===== config.mk =====
export PLATFORM = ihp-sg13g2
export DESIGN_NAME = fill_readout_sequencer_flat
export DESIGN_NICKNAME = d
export VERILOG_FILES = /design/src/rtl/fill_readout_sequencer_if.sv /design/src/rtl/fill_readout_sequencer.sv /design/src/flat_wrapper.sv
export SDC_FILE = /design/constraint.sdc
export NUM_CORES = 1
export LEC_CHECK = 0
export BUFFER_PORTS_ARGS = -buffer_cell sg13g2_buf_1
export CAP_MARGIN = 20
export CELL_PAD_IN_SITES_DETAIL_PLACEMENT = 1
export CELL_PAD_IN_SITES_GLOBAL_PLACEMENT = 1
export CORE_MARGIN = 25
export CORE_UTILIZATION = 50
export CTS_BUF_LIST = sg13g2_buf_8
export CTS_CLUSTER_SIZE = 8
export DETAILED_ROUTE_END_ITERATION = 8
export PLACE_DENSITY = 0.95
export SYNTH_ARGS = -nofsm -noshare
export SYNTH_HDL_FRONTEND = slang
export SYNTH_SLANG_ARGS = --single-unit

===== constraint.sdc =====
create_clock -name clk -period 8.3 [get_ports clk]
set_input_delay 0.415 -clock clk [delete_from_list [all_inputs] [get_ports clk]]
set_output_delay 0.415 -clock clk [all_outputs]
set_load 0.01 [all_outputs]

===== src/rtl/fill_readout_sequencer_if.sv =====
// fill_readout_sequencer_if: fill FIFO, channel request/response streams and DAQ link of the readout sequencer.
interface fill_readout_sequencer_if #(parameter int NUM_CHAN = 5);
  logic [NUM_CHAN-1:0] chan_enable;
  logic fill_valid, fill_ready;
  logic [23:0] fill_num;
  logic req_tvalid, req_tready, req_tlast;
  logic [31:0] req_tdata;
  logic rsp_tvalid, rsp_tready, rsp_tlast;
  logic [31:0] rsp_tdata;
  logic daq_valid, daq_header, daq_trailer, daq_ready;
  logic [63:0] daq_data;
  logic busy;
  logic [15:0] timeout_count;
  logic [3:0] last_timeout_chan;
  modport master(
    input chan_enable, fill_valid, fill_num, req_tready, rsp_tvalid, rsp_tdata, rsp_tlast, daq_ready,
    output fill_ready, req_tvalid, req_tdata, req_tlast, rsp_tready, daq_valid, daq_header, daq_trailer,
    daq_data, busy, timeout_count, last_timeout_chan
  );
  modport slave(
    output chan_enable, fill_valid, fill_num, req_tready, rsp_tvalid, rsp_tdata, rsp_tlast, daq_ready,
    input fill_ready, req_tvalid, req_tdata, req_tlast, rsp_tready, daq_valid, daq_header, daq_trailer,
    daq_data, busy, timeout_count, last_timeout_chan
  );
endinterface


===== src/rtl/fill_readout_sequencer.sv =====
// fill_readout_sequencer: per-fill header, channel readout packed 2x32 into DAQ words, trailer, per-channel watchdog.
module fill_readout_sequencer #(
  parameter int NUM_CHAN = 5,
  parameter int TIMEOUT = 1250000
) (
  input logic clk,
  input logic rst,
  fill_readout_sequencer_if.master bus
);
  localparam int WDW = $clog2(TIMEOUT + 1);
  typedef enum logic [2:0] {IDLE, HDR, SCAN, REQ, DATA, TRL} state_t;
  state_t state;
  logic [23:0] f;
  logic [15:0] m;
  logic [19:0] w;
  logic [4:0] ch;
  logic [WDW-1:0] wd;
  logic half, fin;
  assign bus.fill_ready = state == IDLE;
  assign bus.busy = state != IDLE;
  assign bus.req_tlast = bus.req_tvalid;
  assign bus.rsp_tready = state == DATA && !bus.daq_valid;
  always_ff @(posedge clk or posedge rst)
    if (rst) begin
      state <= IDLE;
      f <= '0;
      m <= '0;
      w <= '0;
      ch <= '0;
      wd <= '0;
      half <= 1'b0;
      fin <= 1'b0;
      bus.req_tvalid <= 1'b0;
      bus.req_tdata <= '0;
      bus.daq_valid <= 1'b0;
      bus.daq_header <= 1'b0;
      bus.daq_trailer <= 1'b0;
      bus.daq_data <= '0;
      bus.timeout_count <= '0;
      bus.last_timeout_chan <= '0;
    end else
      case (state)
        IDLE:
          if (bus.fill_valid) begin
            f <= bus.fill_num;
            m <= 16'(bus.chan_enable);
            w <= '0;
            bus.daq_valid <= 1'b1;
            bus.daq_header <= 1'b1;
            bus.daq_data <= {8'h00, bus.fill_num, 16'h0000, 16'(bus.chan_enable)};
            state <= HDR;
          end
        HDR:
          if (bus.daq_ready) begin
            bus.daq_valid <= 1'b0;
            bus.daq_header <= 1'b0;
            w <= 20'd1;
            ch <= '0;
            state <= SCAN;
          end
        SCAN:
          if (ch == 5'(NUM_CHAN)) begin
            bus.daq_valid <= 1'b1;
            bus.daq_trailer <= 1'b1;
            bus.daq_data <= {8'h00, f, 12'h000, w + 20'd1};
            state <= TRL;
          end else if (m[ch[3:0]]) begin
            bus.req_tvalid <= 1'b1;
            bus.req_tdata <= {4'h1, ch[3:0], f};
            state <= REQ;
          end else
            ch <= ch + 5'd1;
        REQ:
          if (bus.req_tready) begin
            bus.req_tvalid <= 1'b0;
            wd <= '0;
            half <= 1'b0;
            fin <= 1'b0;
            state <= DATA;
          end
        DATA:
          if (bus.daq_valid) begin
            if (bus.daq_ready) begin
              bus.daq_valid <= 1'b0;
              w <= w + 20'd1;
              if (fin) begin
                fin <= 1'b0;
                ch <= ch + 5'd1;
                state <= SCAN;
              end
            end
          end else if (bus.rsp_tvalid) begin
            wd <= '0;
            if (half) begin
              bus.daq_data[31:0] <= bus.rsp_tdata;
              half <= 1'b0;
              bus.daq_valid <= 1'b1;
              fin <= bus.rsp_tlast;
            end else begin
              // lower half pre-zeroed so a lone tlast or timeout flush needs no extra padding step
              bus.daq_data <= {bus.rsp_tdata, 32'h0000_0000};
              half <= !bus.rsp_tlast;
              bus.daq_valid <= bus.rsp_tlast;
              fin <= bus.rsp_tlast;
            end
          end else if (wd == WDW'(TIMEOUT - 1)) begin
            wd <= '0;
            bus.timeout_count <= bus.timeout_count + 16'(bus.timeout_count != 16'hFFFF);
            bus.last_timeout_chan <= ch[3:0];
            half <= 1'b0;
            if (half) begin
              bus.daq_valid <= 1'b1;
              fin <= 1'b1;
            end else begin
              ch <= ch + 5'd1;
              state <= SCAN;
            end
          end else
            wd <= wd + WDW'(1);
        TRL:
          if (bus.daq_ready) begin
            bus.daq_valid <= 1'b0;
            bus.daq_trailer <= 1'b0;
            state <= IDLE;
          end
        default: state <= IDLE;
      endcase
endmodule


===== src/flat_wrapper.sv =====
// flat-port wrapper written by rule: the top's interface ports become plain ports
module fill_readout_sequencer_flat 
#(
  parameter int NUM_CHAN = 5,
  parameter int TIMEOUT = 1250000
)
  (clk, rst, bus_chan_enable, bus_fill_valid, bus_fill_num, bus_req_tready, bus_rsp_tvalid, bus_rsp_tdata, bus_rsp_tlast, bus_daq_ready, bus_fill_ready, bus_req_tvalid, bus_req_tdata, bus_req_tlast, bus_rsp_tready, bus_daq_valid, bus_daq_header, bus_daq_trailer, bus_daq_data, bus_busy, bus_timeout_count, bus_last_timeout_chan);
  fill_readout_sequencer_if #(.NUM_CHAN(NUM_CHAN)) bus_i ();
  input logic clk;
  input logic rst;
  input wire logic [$bits(bus_i.chan_enable)-1:0] bus_chan_enable;
  input wire logic [$bits(bus_i.fill_valid)-1:0] bus_fill_valid;
  input wire logic [$bits(bus_i.fill_num)-1:0] bus_fill_num;
  input wire logic [$bits(bus_i.req_tready)-1:0] bus_req_tready;
  input wire logic [$bits(bus_i.rsp_tvalid)-1:0] bus_rsp_tvalid;
  input wire logic [$bits(bus_i.rsp_tdata)-1:0] bus_rsp_tdata;
  input wire logic [$bits(bus_i.rsp_tlast)-1:0] bus_rsp_tlast;
  input wire logic [$bits(bus_i.daq_ready)-1:0] bus_daq_ready;
  output wire logic [$bits(bus_i.fill_ready)-1:0] bus_fill_ready;
  output wire logic [$bits(bus_i.req_tvalid)-1:0] bus_req_tvalid;
  output wire logic [$bits(bus_i.req_tdata)-1:0] bus_req_tdata;
  output wire logic [$bits(bus_i.req_tlast)-1:0] bus_req_tlast;
  output wire logic [$bits(bus_i.rsp_tready)-1:0] bus_rsp_tready;
  output wire logic [$bits(bus_i.daq_valid)-1:0] bus_daq_valid;
  output wire logic [$bits(bus_i.daq_header)-1:0] bus_daq_header;
  output wire logic [$bits(bus_i.daq_trailer)-1:0] bus_daq_trailer;
  output wire logic [$bits(bus_i.daq_data)-1:0] bus_daq_data;
  output wire logic [$bits(bus_i.busy)-1:0] bus_busy;
  output wire logic [$bits(bus_i.timeout_count)-1:0] bus_timeout_count;
  output wire logic [$bits(bus_i.last_timeout_chan)-1:0] bus_last_timeout_chan;
  assign bus_i.chan_enable = bus_chan_enable;
  assign bus_i.fill_valid = bus_fill_valid;
  assign bus_i.fill_num = bus_fill_num;
  assign bus_i.req_tready = bus_req_tready;
  assign bus_i.rsp_tvalid = bus_rsp_tvalid;
  assign bus_i.rsp_tdata = bus_rsp_tdata;
  assign bus_i.rsp_tlast = bus_rsp_tlast;
  assign bus_i.daq_ready = bus_daq_ready;
  assign bus_fill_ready = bus_i.fill_ready;
  assign bus_req_tvalid = bus_i.req_tvalid;
  assign bus_req_tdata = bus_i.req_tdata;
  assign bus_req_tlast = bus_i.req_tlast;
  assign bus_rsp_tready = bus_i.rsp_tready;
  assign bus_daq_valid = bus_i.daq_valid;
  assign bus_daq_header = bus_i.daq_header;
  assign bus_daq_trailer = bus_i.daq_trailer;
  assign bus_daq_data = bus_i.daq_data;
  assign bus_busy = bus_i.busy;
  assign bus_timeout_count = bus_i.timeout_count;
  assign bus_last_timeout_chan = bus_i.last_timeout_chan;
  fill_readout_sequencer #(.NUM_CHAN(NUM_CHAN), .TIMEOUT(TIMEOUT)) u_core (.clk(clk), .rst(rst), .bus(bus_i));
endmodule

### Word level (Yosys, flattened, before mapping)

Index checks and enable logic that the tools add are counted.

| operators by class | value |
|---|---|
| add/subtract/negate cells | 4 |
| order comparisons | 1 |
| equal/unequal tests | 31 |
| multiplexer cells | 68 |
| bitwise logic cells | 3 |
| reductions and logical operators | 29 |

Operator list:

| cell | count |
|---|---|
| $mux W64 | 4 |
| $pmux W64 S3 | 1 |
| $mux W21 | 4 |
| $mux W20 | 4 |
| $mux W32 | 2 |
| $pmux W20 S3 | 1 |
| $mux W5 | 9 |
| $pmux W21 S2 | 1 |
| $mux W3 | 12 |
| $add A21 B1 Y21 const B | 1 |
| $eq A21 B21 Y1 const B | 1 |
| $mux W1 | 21 |
| $add A20 B1 Y20 const B | 1 |
| $ne A2 B2 Y1 const B | 10 |
| $pmux W3 S6 | 1 |
| $add A16 B1 Y16 | 1 |
| $ne A16 B16 Y1 const B | 1 |
| $reduce_and A4 Y1 | 4 |
| $pmux W5 S3 | 1 |
| $reduce_and A5 Y1 | 3 |
| $reduce_and A3 Y1 | 4 |
| $reduce_bool A3 Y1 | 4 |
| $pmux W1 S2 | 5 |
| $reduce_and A10 Y1 | 1 |
| 24 further kinds | 39 |

| storage, ports and cells | value |
|---|---|
| register bits after elaboration | 197 |
| input port bits | 68 |
| output and inout bits | 124 |
| logic and storage cells | 153 |

### Logic depth before layout (Yosys ltp)

Gate-level depths: netlist (run 1).

| logic depth | value |
|---|---|
| depth after elaboration | 6 |
| gate-level depth with buffers | 11 |
| gate-level depth less buffers | 6 |

### Least setup slack after synthesis (run 1)

Ideal clock, no wire load.

| timing | value |
|---|---|
| path type | input -> register |
| from | input port bus_rsp_tvalid |
| to | register u_core.bus.timeout_count[9] (netlist name) |
| setup time | 124 ps |
| arrival time | 1537 ps |
| required time | 8176 ps |
| setup slack | 6639 ps |
| stages | 9 |
| path buffers | 3 |
| cells stage by stage | buf_2 nor2_1 nand3_1 buf_8 or4_1 buf_8 nor3_2 and4_1 xor2_1 |

| on the way | value |
|---|---|
| cells in the longest elaborated chain, start to end | 2 |

Ends and longest elaborated chain:

| item | line | RTL |
|---|---|---|
| start, declared | flat_wrapper.sv:15 | `input wire logic [$bits(bus_i.rsp_tvalid)-1:0] bus_rsp_tvalid;` |
| $not A1 Y1 (no line) | -- |  |
| $reduce_and A4 Y1 (no line) | -- |  |

No other way between the ends.
A chain may end at the register's enable or synchronous reset.

### Worst setup path in the final report (run 1)

| timing | value |
|---|---|
| from | register u_core.state[2] |
| to | register u_core.bus.daq_data[16] (netlist name) |

| on the way | value |
|---|---|
| cells in the longest elaborated chain, start to end | 3 |
| elaborated cells between the ends (all ways) | 10 |

Ends and longest elaborated chain:

| item | line | RTL |
|---|---|---|
| start, declared | fill_readout_sequencer.sv:12 | `state_t state;` |
| start signal, assigned | fill_readout_sequencer.sv:25 | `state <= IDLE;` |
| start signal, assigned | fill_readout_sequencer.sv:51 | `state <= HDR;` |
| start signal, assigned | fill_readout_sequencer.sv:59 | `state <= SCAN;` |
| $eq A3 B3 Y1, or another cell as far along | fill_readout_sequencer.sv:42 | `case (state)` |
| $ne A2 B2 Y1 (no line), or another cell as far along | -- |  |
| $reduce_and A5 Y1 (no line) | -- |  |

Parallel ways exist; a longest one is shown, timed or not.

==> metrics.yaml, run 1 <==
status: "finished, violations left"
failed_checks: "fanout limit"
path_cells: "buf_1 > nand2b_1 > a21oi_1 > o21ai_1 > buf_1 > buf_1 > buf_1 > buf_1 > buf_1 > nand2_1 > o21ai_1"
dp_hpwl_microns: 35500
num_antenna_cells: 0
crit_required_ps: 8470
post-cts-setup-buffers: 0
post-route-period-util_pct: 26.3
wl_per_cell_microns: 38.4
core_area_sq_mm: 0.0348
path_common_cell: "buf_1"
yosysSeqAreaShare_pct: 54.4
clk_latency_ps: 320
tap_cells: 0
crit_path_top_delay_cell: "dfrbpq_1"
clock-sinks: 197
synth_ff_type: "dfrbpq_1"
numCtsBuffers: 49
path_clk_slew_ps: 30
min_period_ps: 2180
syn_inst: 993
crit_buf_inv: 6
final_cell_mix: "buf_1, dfrbpq_1, o21ai_1"
vias: 8923
yosys_warnings: 1
r2r_slack_ps: 6120
layout.nets: 1312
criticalPathCategory: "reg2reg"
drt_wl_total_microns: 47900
initial_core_util_pct: 51.1
metal2_length_microns: 25600
ctsHoldBuffers: 0
regArea_sq_mm: 0.00965
cp.arrival_ps: 2350
drv_slew: 0
clk_path_buf_depth: 3
fin_skew_ps: 11.3
first_global_vias: 9040
timing.final.ws_setup_ps: 6120
pre_cts_ws_ps: 5960
cts_resized: 0
metal4RoutedLength_microns: 3080
drive_gt1_share_pct: 4.65
wl_metal3_microns: 19200
drt-vias-per-instance: 7.16
io_buffers: 188
synth_top_area_share_pct: 54.4
ys_seq_elements: 197
drv_fanout: 1
die_w_microns: 238
end_kind: "flop"
synthDistinctLibCells: 35
ant_nets: 0
crit_fanout: 8
antenna_found_initial: 0
r2r-start: "u_core.state[2]$_DFFE_PP0P_"
finalSetupTns_ps: 0
timing.rr.end: "u_core.bus.daq_data[16]$_DFFE_PP0P_"
hold_class: "reg2reg"
worst_pin_slew_ps: 445
grtUsageTotal_pct: 10.9
maxCapViolCount: 0
p_per_area_mw_per_mm2: 159
fp-row-count: 49
setup_viol: 0
vdd_ir_drop_max_uv: 2570
cts_root_buffer: "buf_8"
ys_top_cells_by_area: "dfrbpq_1, mux2_1, o21ai_1, nand2_1, nor2_1"
rsz0062_at_grt: "false"
layout_commonest_cell: "buf_1"
fillers: 2257
final_util_pct: 58.1
dr.pass1.iters: 4
rr_worst_depth: 11
fmax_mhz: 458
dieArea_sq_mm: 0.0569
relSlewSlack_pct: 82.3
leakage_nw: 886
slowest_delay_ps: 250
cp_top_family: "buffers and inverters"
io_pins: 192
syn_area_sq_mm: 0.0178
fp.dieH_microns: 238
syn_avg_cell_area_sq_um: 17.9
route.detailed.drc: 0
grt_overflow: 0
crit_path_start_kind: "flop"
hold_viol: 0
syn_to_final_growth_pct: 13.8
yosys.area.top_type: "dfrbpq_1"
cts_tree: "built"
gp_congestion: 0.555
grt_pass1_wl_microns: 71600
drtIter0Drc: 740
hold_depth: 1
multiInputGateArea_sq_mm: 0.00708
worstHoldStart: "u_core.bus.req_tdata[27]$_DFFE_PP0P_"
htreeDepth: 5
hold-path-endpoint: "u_core.bus.req_tdata[27]$_DFFE_PP0P_"
grt_max_degree: 17
synth_stat cells (all sizes together), types with 25 or more instances:
cell type / instances
inv: 34
nand3: 51
o21ai: 101
a21oi: 46
nor2: 65
a221oi: 28
dfrbpq: 197
and2: 46
buf: 89
xnor2: 25
mux2: 65
nand2: 95
cell families (layout without fill, tap and decap cells):
family / Yosys count / count (layout) / synth area share (%)
buffers and inverters: 123 / 375 / 5.72
AO/OA/AOI/OAI: 218 / 218 / 12.6
XOR/XNOR: 38 / 38 / 3.11
other: 1 / 3 / 0.0409
multiplexers: 66 / 66 / 6.88
AND/OR/NAND/NOR: 350 / 350 / 17.3
flip-flops: 197 / 197 / 54.4
area by class of cell:
type                            count  area share [%]
Sequential cell                   197            47.8
Clock inverter                      5           0.135
Tie cell                            3           0.108
Timing Repair Buffer              287            10.3
Clock buffer                       49            5.72
Inverter                           34           0.916
Multi-Input combinational cell    672            35.1
sequential cells by signal, indices dropped and copies added (netlist names), 5 cells and up:
register,cells
u_core.ch,5
u_core.m,5
u_core.bus.daq_data,64
u_core.f,24
u_core.bus.timeout_count,16
u_core.w,20
u_core.wd,21
u_core.bus.req_tdata,29
worst max path at each step:
| stage | start | end | slack (ps) | cells after the start |
|---|---|---|---|---|
| after floorplan | rst | u_core.bus.daq_data[0]$_DFFE_PP0P_ | 4340 | 1 |
| after global placement | rst | u_core.bus.req_tdata[27]$_DFFE_PP0P_ | 6080 | 9 |
| after detailed placement | rst | u_core.bus.req_tdata[10]$_DFFE_PP0P_ | 5960 | 9 |
| after CTS | u_core.state[2]$_DFFE_PP0P_ | u_core.bus.daq_data[16]$_DFFE_PP0P_ | 6180 | 11 |
| after global routing | u_core.state[2]$_DFFE_PP0P_ | u_core.bus.daq_data[16]$_DFFE_PP0P_ | 5990 | 11 |
| final | u_core.state[2]$_DFFE_PP0P_ | u_core.bus.daq_data[16]$_DFFE_PP0P_ | 6120 | 11 |
metrics by stage:
step,hold WS (ps),std cells,power (mW),instance area (sq um)
after global routing,265,1247,3.34,20200
after global placement,263,1193,2.41,19000
after floorplan,273,995,2.20,17800
after CTS,261,1247,3.20,20200
after detailed placement,263,1193,2.46,19000
final,266,1247,3.22,20200
power breakdown:
part	internal [mW]	switching (mW)
Sequential	1.62	0.117
Combinational	0.296	0.461
Clock	0.435	0.285
Total	2.35	0.864
layer usage:
layer / share of wire, % / vias to the layer above / track usage (%)
Metal1: - / 4126 / -
Metal2: 54 / 4428 / 28.9
Metal3: 40 / 369 / 15.2
Metal4: 6.4 / 0 / 1.33
Metal5: 0 / - / 0
(Power assumes the default switching activity.)
==> run 2, diff against run 1 <==
--- a/config.mk
+++ b/config.mk
@@ -10,11 +10,11 @@
 export CELL_PAD_IN_SITES_DETAIL_PLACEMENT = 1
 export CELL_PAD_IN_SITES_GLOBAL_PLACEMENT = 1
 export CORE_MARGIN = 25
-export CORE_UTILIZATION = 50
+export CORE_UTILIZATION = 42
 export CTS_BUF_LIST = sg13g2_buf_8
 export CTS_CLUSTER_SIZE = 8
 export DETAILED_ROUTE_END_ITERATION = 8
-export PLACE_DENSITY = 0.95
+export PLACE_DENSITY = 0.86
 export SYNTH_ARGS = -nofsm -noshare
 export SYNTH_HDL_FRONTEND = slang
 export SYNTH_SLANG_ARGS = --single-unit
==> constraint.sdc (replaced) <==
create_clock -name clk -period 1.9 [get_ports clk]
set_input_delay 0.095 -clock clk [delete_from_list [all_inputs] [get_ports clk]]
set_output_delay 0.095 -clock clk [all_outputs]
set_load 0.01 [all_outputs]
==> run 2 against run 1 <==
The flow still finishes with violations (fanout limit). Hold slack lost 260 ps. Non-clock buffer count grew 43. Die area grew 15%. Cell count grew 3.4%. Maximum frequency grew 22%. Largest power group unchanged.
==> metrics.yaml, run 2 (synthesis gave the netlist of run 1 again) <==
worst_pin_slew_ps: 409  # -36.2 ps
vias: 8903  # -0.22%
multiInputGateArea_sq_mm: 0.00709  # about the same
initial_core_util_pct: 42.4  # -8.6 points
dp_hpwl_microns: 34500  # -2.7%
hold_viol: 0  # unchanged
relSlewSlack_pct: 83.7  # +1.4 points
rsz0062_at_grt: "false"
layout_commonest_cell: "buf_1"
post-route-period-util_pct: 94.5  # +68 points
wl_per_cell_microns: 37.1  # -3.4%
route.detailed.drc: 0  # unchanged
gp_congestion: 0.551  # -0.72%
drv_slew: 0  # unchanged
end_kind: "flop"
regMostFlops: "u_core.bus.daq_data"
maxCapViolCount: 0  # unchanged
status: "finished, violations left"
path_common_cell: "buf_1"
leakage_nw: 1300  # +47%
clk_latency_ps: 310  # about the same
rr_worst_depth: 8  # -3
crit_cells: 8  # -3
clk_path_buf_depth: 3  # unchanged
io_buffers: 188  # unchanged
layout.nets: 1355  # +3.3%
fp-row-count: 54  # +10%
hold_class: "in2reg"
crit_path_start_kind: "flop"
cts_tree: "built"
grt_pass1_wl_microns: 71600  # about the same
tap_cells: 0  # unchanged
numCtsBuffers: 49  # unchanged
grtUsageTotal_pct: 9.58  # -1.4 points
drt-vias-per-instance: 6.90  # -3.6%
p_total_mw: 14.1  # +340%
antenna_found_initial: 1  # +1
crit_fanout: 8  # unchanged
failed_checks: "fanout limit"
cts_root_buffer: "buf_8"
core_area_sq_mm: 0.0418  # +20%
drv_fanout: 1  # unchanged
fillers: 2794  # +24%
htreeDepth: 5  # unchanged
setup_viol: 0  # unchanged
cp.arrival_ps: 1930  # -420 ps
syn_to_final_growth_pct: 17.5
first_global_vias: 9116  # +0.84%
hold_ws_ps: 10.2  # -256 ps
post-cts-setup-buffers: 0  # unchanged
dieArea_sq_mm: 0.0653  # +15%
final_cell_mix: "buf_1, dfrbpq_1, o21ai_1"
ant_nets: 0  # unchanged
die_w_microns: 256  # +7.2%
drive_gt1_share_pct: 5.50  # +0.85 points
io_pins: 192  # unchanged
criticalPathCategory: "reg2reg"
drtIter0Drc: 680  # -8.1%
fmax_mhz: 557  # +22%
min_period_ps: 1800  # -387 ps
dr.pass1.iters: 4  # unchanged
path_cells: "nor2b_2 > and4_1 > o21ai_1 > buf_1 > buf_1 > buf_1 > buf_2 > o21ai_1"
path_clk_slew_ps: 30  # about the same
clock-sinks: 197  # unchanged
vdd_ir_drop_max_uv: 11000  # +330%
hold_depth: 2  # +1
num_antenna_cells: 0  # unchanged
cp_top_family: "buffers and inverters"
finalSetupTns_ps: 0  # unchanged
grt_overflow: 0  # unchanged
regArea_sq_mm: 0.00965  # unchanged
top_regs: "u_core.bus.daq_data (64), u_core.bus.req_tdata (29), u_core.f (24)"
crit_path_top_delay_cell: "and4_1"
drt_wl_total_microns: 47900  # about the same
slowest_delay_ps: 240  # about the same
p_per_area_mw_per_mm2: 675  # +320%
largest_reg_flops: 64  # unchanged
fp.dieH_microns: 256  # +7.2%
crit_required_ps: 2040  # -6430 ps
fin_skew_ps: 11.8  # +0.466 ps
grt_max_degree: 17  # unchanged
crit_buf_inv: 4  # -2
## run 2: cell types whose count changed in the layout (fill, tap and decap cells not counted)
cell / previous run / this run
buf_2: 0 / 8
buf_4: 0 / 2
buf_8: 49 / 50
dlygate4sd3_1: 0 / 32
inv_1: 39 / 38
inv_4: 0 / 1
nor2_1: 64 / 63
nor2_2: 1 / 2
## run 2: area by class of cell
type / instances / share of cell area [%]
sequential: 197 / 46.3
multi-input combinational: 672 / 34.0
timing repair buffer: 330 / 13.1
clock buffer: 49 / 5.54
inverter: 34 / 0.913
clock inverter: 5 / 0.130
tie: 3 / 0.104
## run 2: final timing paths
| kind | end | start | slack, ps |
|---|---|---|---|
| worst max-delay path | u_core.bus.daq_data[17]$_DFFE_PP0P_ | u_core.state[1]$_DFFE_PP0P_ | 100 |
| worst min-delay path | u_core.f[23]$_DFFE_PP0P_ | bus_fill_num[23] | 10 |
| worst max register to register | u_core.bus.daq_data[17]$_DFFE_PP0P_ | u_core.state[1]$_DFFE_PP0P_ | 100 |
| worst min register to register | u_core.bus.daq_data[30]$_DFFE_PP0P_ | u_core.bus.daq_data[30]$_DFFE_PP0P_ | 280 |
| max in group asynchronous | u_core.bus.daq_data[30]$_DFFE_PP0P_ | rst | 1130 |
| min in group asynchronous | u_core.f[19]$_DFFE_PP0P_ | rst | 50 |
## run 2: metal layers
metal | routed length (microns) | GRT usage [%] | share of wire, %
Metal5 | 20 | 0 | 0.042
Metal4 | 2940 | 1.14 | 6.1
Metal3 | 19000 | 13.3 | 40
Metal2 | 25900 | 25.3 | 54
## run 2: what timing repair did
| action | in CTS | in global routing |
|---|---|---|
| setup endpoints to repair | 0 | 2 |
| hold endpoints to repair | 39 | 1 |
| resized for setup | 0 | 2 |
| hold buffers | 31 | 1 |
## run 2: power breakdown
part           internal (mW)  switching (mW)
Combinational           1.37            1.97
Sequential              7.08           0.510
Clock                   1.90            1.24
## run 2: through the flow
step	cells	util (%)	area [sq um]	setup WS [ps]
final	1290	49.9	20900	105
after global routing	1290	49.9	20900	6.21
after CTS	1289	49.8	20800	195
after detailed placement	1204	45.8	19200	212
after global placement	1204	45.8	19200	233
after floorplan	995	-	17800	454
==> run 3, diff against run 2 <==
--- a/config.mk
+++ b/config.mk
@@ -5,12 +5,13 @@
 export SDC_FILE = /design/constraint.sdc
 export NUM_CORES = 1
 export LEC_CHECK = 0
+export ABC_AREA = 1
 export BUFFER_PORTS_ARGS = -buffer_cell sg13g2_buf_1
 export CAP_MARGIN = 20
 export CELL_PAD_IN_SITES_DETAIL_PLACEMENT = 1
 export CELL_PAD_IN_SITES_GLOBAL_PLACEMENT = 1
 export CORE_MARGIN = 25
-export CORE_UTILIZATION = 42
+export CORE_UTILIZATION = 41
 export CTS_BUF_LIST = sg13g2_buf_8
 export CTS_CLUSTER_SIZE = 8
 export DETAILED_ROUTE_END_ITERATION = 8
==> run 3 against run 2 <==
The run still ends with fanout limit unresolved. Routed wire length is 5.3% lower. Flip-flop and latch count unchanged. Clock skew down 3.6 ps. Sequential share of layout area is 1.0 points higher. Critical path depth grew 5. Global-route usage down 0.32 points. Power is 7.4% higher.
==> metrics.yaml, run 3 <==
crit_path_start_kind: "flop"
largest_reg_flops: 64  # unchanged
dr.pass1.iters: 5  # +1
post-route-period-util_pct: 96.3  # +1.8 points
gp_congestion: 0.541  # -1.7%
num_antenna_cells: 0  # unchanged
io_buffers: 188  # unchanged
path_common_cell: "nor3_2"
rsz0062_at_grt: "true"
drt_wl_total_microns: 45400  # -5.3%
clk_latency_ps: 310  # about the same
ys_seq_elements: 197  # unchanged
core_area_sq_mm: 0.0394  # -5.7%
grtUsageTotal_pct: 9.27  # -0.32 points
yosysMostFrequentCell: "dfrbpq_1"
power.switching_fraction_pct: 28.4  # +1.9 points
cts_root_buffer: "buf_8"
htreeDepth: 5  # unchanged
vdd_ir_drop_max_uv: 15100  # +37%
route.detailed.drc: 0  # unchanged
p_total_mw: 15.1  # +7.4%
synth_common_cells: "dfrbpq_1, o21ai_1, inv_1"
r2r_slack_ps: 70  # -30 ps
first_global_vias: 8565  # -6.0%
vias: 8360  # -6.1%
drt-vias-per-instance: 6.34  # -8.1%
antenna_found_initial: 0  # -1
slowest_delay_ps: 200  # -40 ps
synthDistinctLibCells: 30  # -14%
cp.arrival_ps: 2010  # +80 ps
p_per_area_mw_per_mm2: 740  # +9.8%
regMostFlops: "u_core.bus.daq_data"
synth_top_area_share_pct: 58.2  # +3.8 points
synth_ff_type: "dfrbpq_1"
die_w_microns: 251  # -1.7%
failed_checks: "fanout limit"
ant_nets: 0  # unchanged
crit_fanout: 4  # -4
io_pins: 192  # unchanged
grt_max_degree: 17  # unchanged
path_clk_slew_ps: 30  # about the same
final_util_pct: 51.8  # +1.9 points
drive_gt1_share_pct: 7.74  # +2.2 points
final_cell_mix: "buf_1, dfrbpq_1, o21ai_1"
relSlewSlack_pct: 86.5  # +2.8 points
wl_per_cell_microns: 34.4  # -7.3%
min_period_ps: 1830  # +34.9 ps
clk_path_buf_depth: 3  # unchanged
yosys_warnings: 1  # unchanged
dieArea_sq_mm: 0.0631  # -3.4%
fp.dieH_microns: 251  # -1.7%
maxCapViolCount: 0  # unchanged
syn_avg_cell_area_sq_um: 17.2  # -3.8%
drv_slew: 0  # unchanged
criticalPathCategory: "reg2reg"
hold_viol: 0  # unchanged
syn_to_final_growth_pct: 23.0
regArea_sq_mm: 0.00965  # about the same
power.clock.fraction_pct: 20.5  # -1.8 points
clock-sinks: 197  # unchanged
crit_required_ps: 2080  # +40 ps
syn_area_sq_mm: 0.0166  # -6.5%
fillers: 2652  # -5.1%
cts_tree: "built"
fp-row-count: 52  # -3.7%
crit_path_top_delay_cell: "dfrbpq_2"
leakage_nw: 1170  # -9.7%
worst_pin_slew_ps: 339  # -69.6 ps
yosys.area.top_type: "dfrbpq_1"
ys_top_cells_by_area: "dfrbpq_1, o21ai_1, mux2_1, nand2_1, inv_1"
initial_core_util_pct: 42.1  # -0.37 points
drv_fanout: 1  # unchanged
fmax_mhz: 546  # -1.9%
yosysSeqAreaShare_pct: 58.2  # +3.8 points
tap_cells: 0  # unchanged
path_cells: "nand2_2 > nor3_2 > nand4_1 > nor3_2 > nand4_1 > nor3_2 > nand3_1 > buf_4 > nor3_2 > nand2_2 > nand2_2 > nand3_1 > a21oi_2"
layout.nets: 1383  # +2.1%
syn_inst: 965  # -2.8%
seq_power_share_pct: 51.3  # -2.6 points
hold_class: "in2reg"
fin_skew_ps: 8.18  # -3.58 ps
dp_hpwl_microns: 34000  # -1.4%
end_kind: "flop"
dp_cells: 1214  # +0.83%
p_sw_mw: 4.29  # +15%
top_regs: "u_core.bus.daq_data (64), u_core.bus.req_tdata (29), u_core.f (24)"
multiInputGateArea_sq_mm: 0.00590  # -17%
grt_pass1_wl_microns: 66400  # -7.1%
setup_viol: 0  # unchanged
pwr-share-comb_pct: 28.2  # +4.4 points
finalNonFillerCells: 1318  # +2.2%
hold_ws_ps: 23.3  # +13.1 ps
p_int_mw: 10.8  # +4.7%
grt_overflow: 0  # unchanged
drtIter0Drc: 554  # -19%
layout_commonest_cell: "buf_1"
numCtsBuffers: 49  # unchanged
status: "finished, violations left"
run 3: cell types whose count changed after synthesis, sizes merged, moves of 15 or more:
cell and delta:
inv +100, and2 -44, buf -41, o21ai +36, a221oi -22, a22oi +17
a21o -15
run 3: cell families after synthesis:
| family | after synthesis | share of synthesized area [%] |
|---|---|---|
| muxes | 54 | 5.90 |
| xor gates and xnor gates | 23 | 2.01 |
| AOI/OAI and AO/OA | 226 | 13.1 |
| and+or+nand+nor | 282 | 14.2 |
| other | 1 | 0.0437 |
| DFF | 197 | 58.2 |
| buffers and inverters | 182 | 6.58 |
run 3: worst paths after layout:
check                                                       end                            startpoint  cells past startpoint
max in group asynchronous              u_core.f[14]$_DFFE_PP0P_                                   rst                      4
hold reg to reg            u_core.bus.req_tdata[27]$_DFFE_PP0P_  u_core.bus.req_tdata[27]$_DFFE_PP0P_                      1
setup reg to reg            u_core.bus.daq_data[19]$_DFFE_PP0P_               u_core.w[0]$_DFFE_PP0P_                     13
hold / removal                         u_core.f[19]$_DFFE_PP0P_                      bus_fill_num[19]                      3
setup / recovery            u_core.bus.daq_data[19]$_DFFE_PP0P_               u_core.w[0]$_DFFE_PP0P_                     13
min in group asynchronous  u_core.bus.req_tdata[23]$_DFFE_PP0P_                                   rst                      3
run 3: final cells by class:
type                            instances  share of cell area (%)
Inverter                              134                    3.63
Clock buffer                           49                    5.66
Clock inverter                          5                   0.133
Multi-Input combinational cell        585                    28.9
Timing Repair Buffer                  345                    14.3
Sequential cell                       197                    47.3
Tie cell                                3                   0.107
run 3: power by group through the flow:
stage          clock (mW)  sequential [mW]  combinational [mW]
2_1_floorplan           0             7.75                2.36
3_3_place_gp            0             7.72                3.89
3_5_place_dp            0             7.76                4.05
4_1_cts              3.10             7.74                4.16
5_1_grt              3.29             7.84                4.67
6_report             3.10             7.75                4.26
run 3: critical path: cells and delay by family, from the launching register on:
family	cells	cell delay (ps)
DFF	1	200
buffers and inverters	1	100
AOI/OAI and AO/OA	1	90
and+or+nand+nor	11	1310
run 3: metal layers:
layer	track usage [%]	wire, microns
Metal3	13.7	18700
Metal4	0.179	1680
Metal2	24.4	24900
Metal5	0	3
run 3: stage by stage:
| stage | setup TNS [ps] | worst slack, ps | cell area [sq um] |
|---|---|---|---|
| detailed placement | 0 | 21.2 | 18500 |
| finish | 0 | 69.7 | 20400 |
| global route | -129 | -68.0 | 20400 |
| CTS | 0 | 14.1 | 20200 |
| global placement | 0 | 106 | 18500 |
| floorplan | 0 | 145 | 16600 |
run 3: what timing repair did:
item                       in CTS  in global routing
setup buffers                   3                 13
setup endpoints to repair       3                 80
gates cloned                    0                  0
hold buffers                   34                  0
pin swaps                       1                 12
gates resized for setup         0                 27
hold endpoints to repair       42                  0
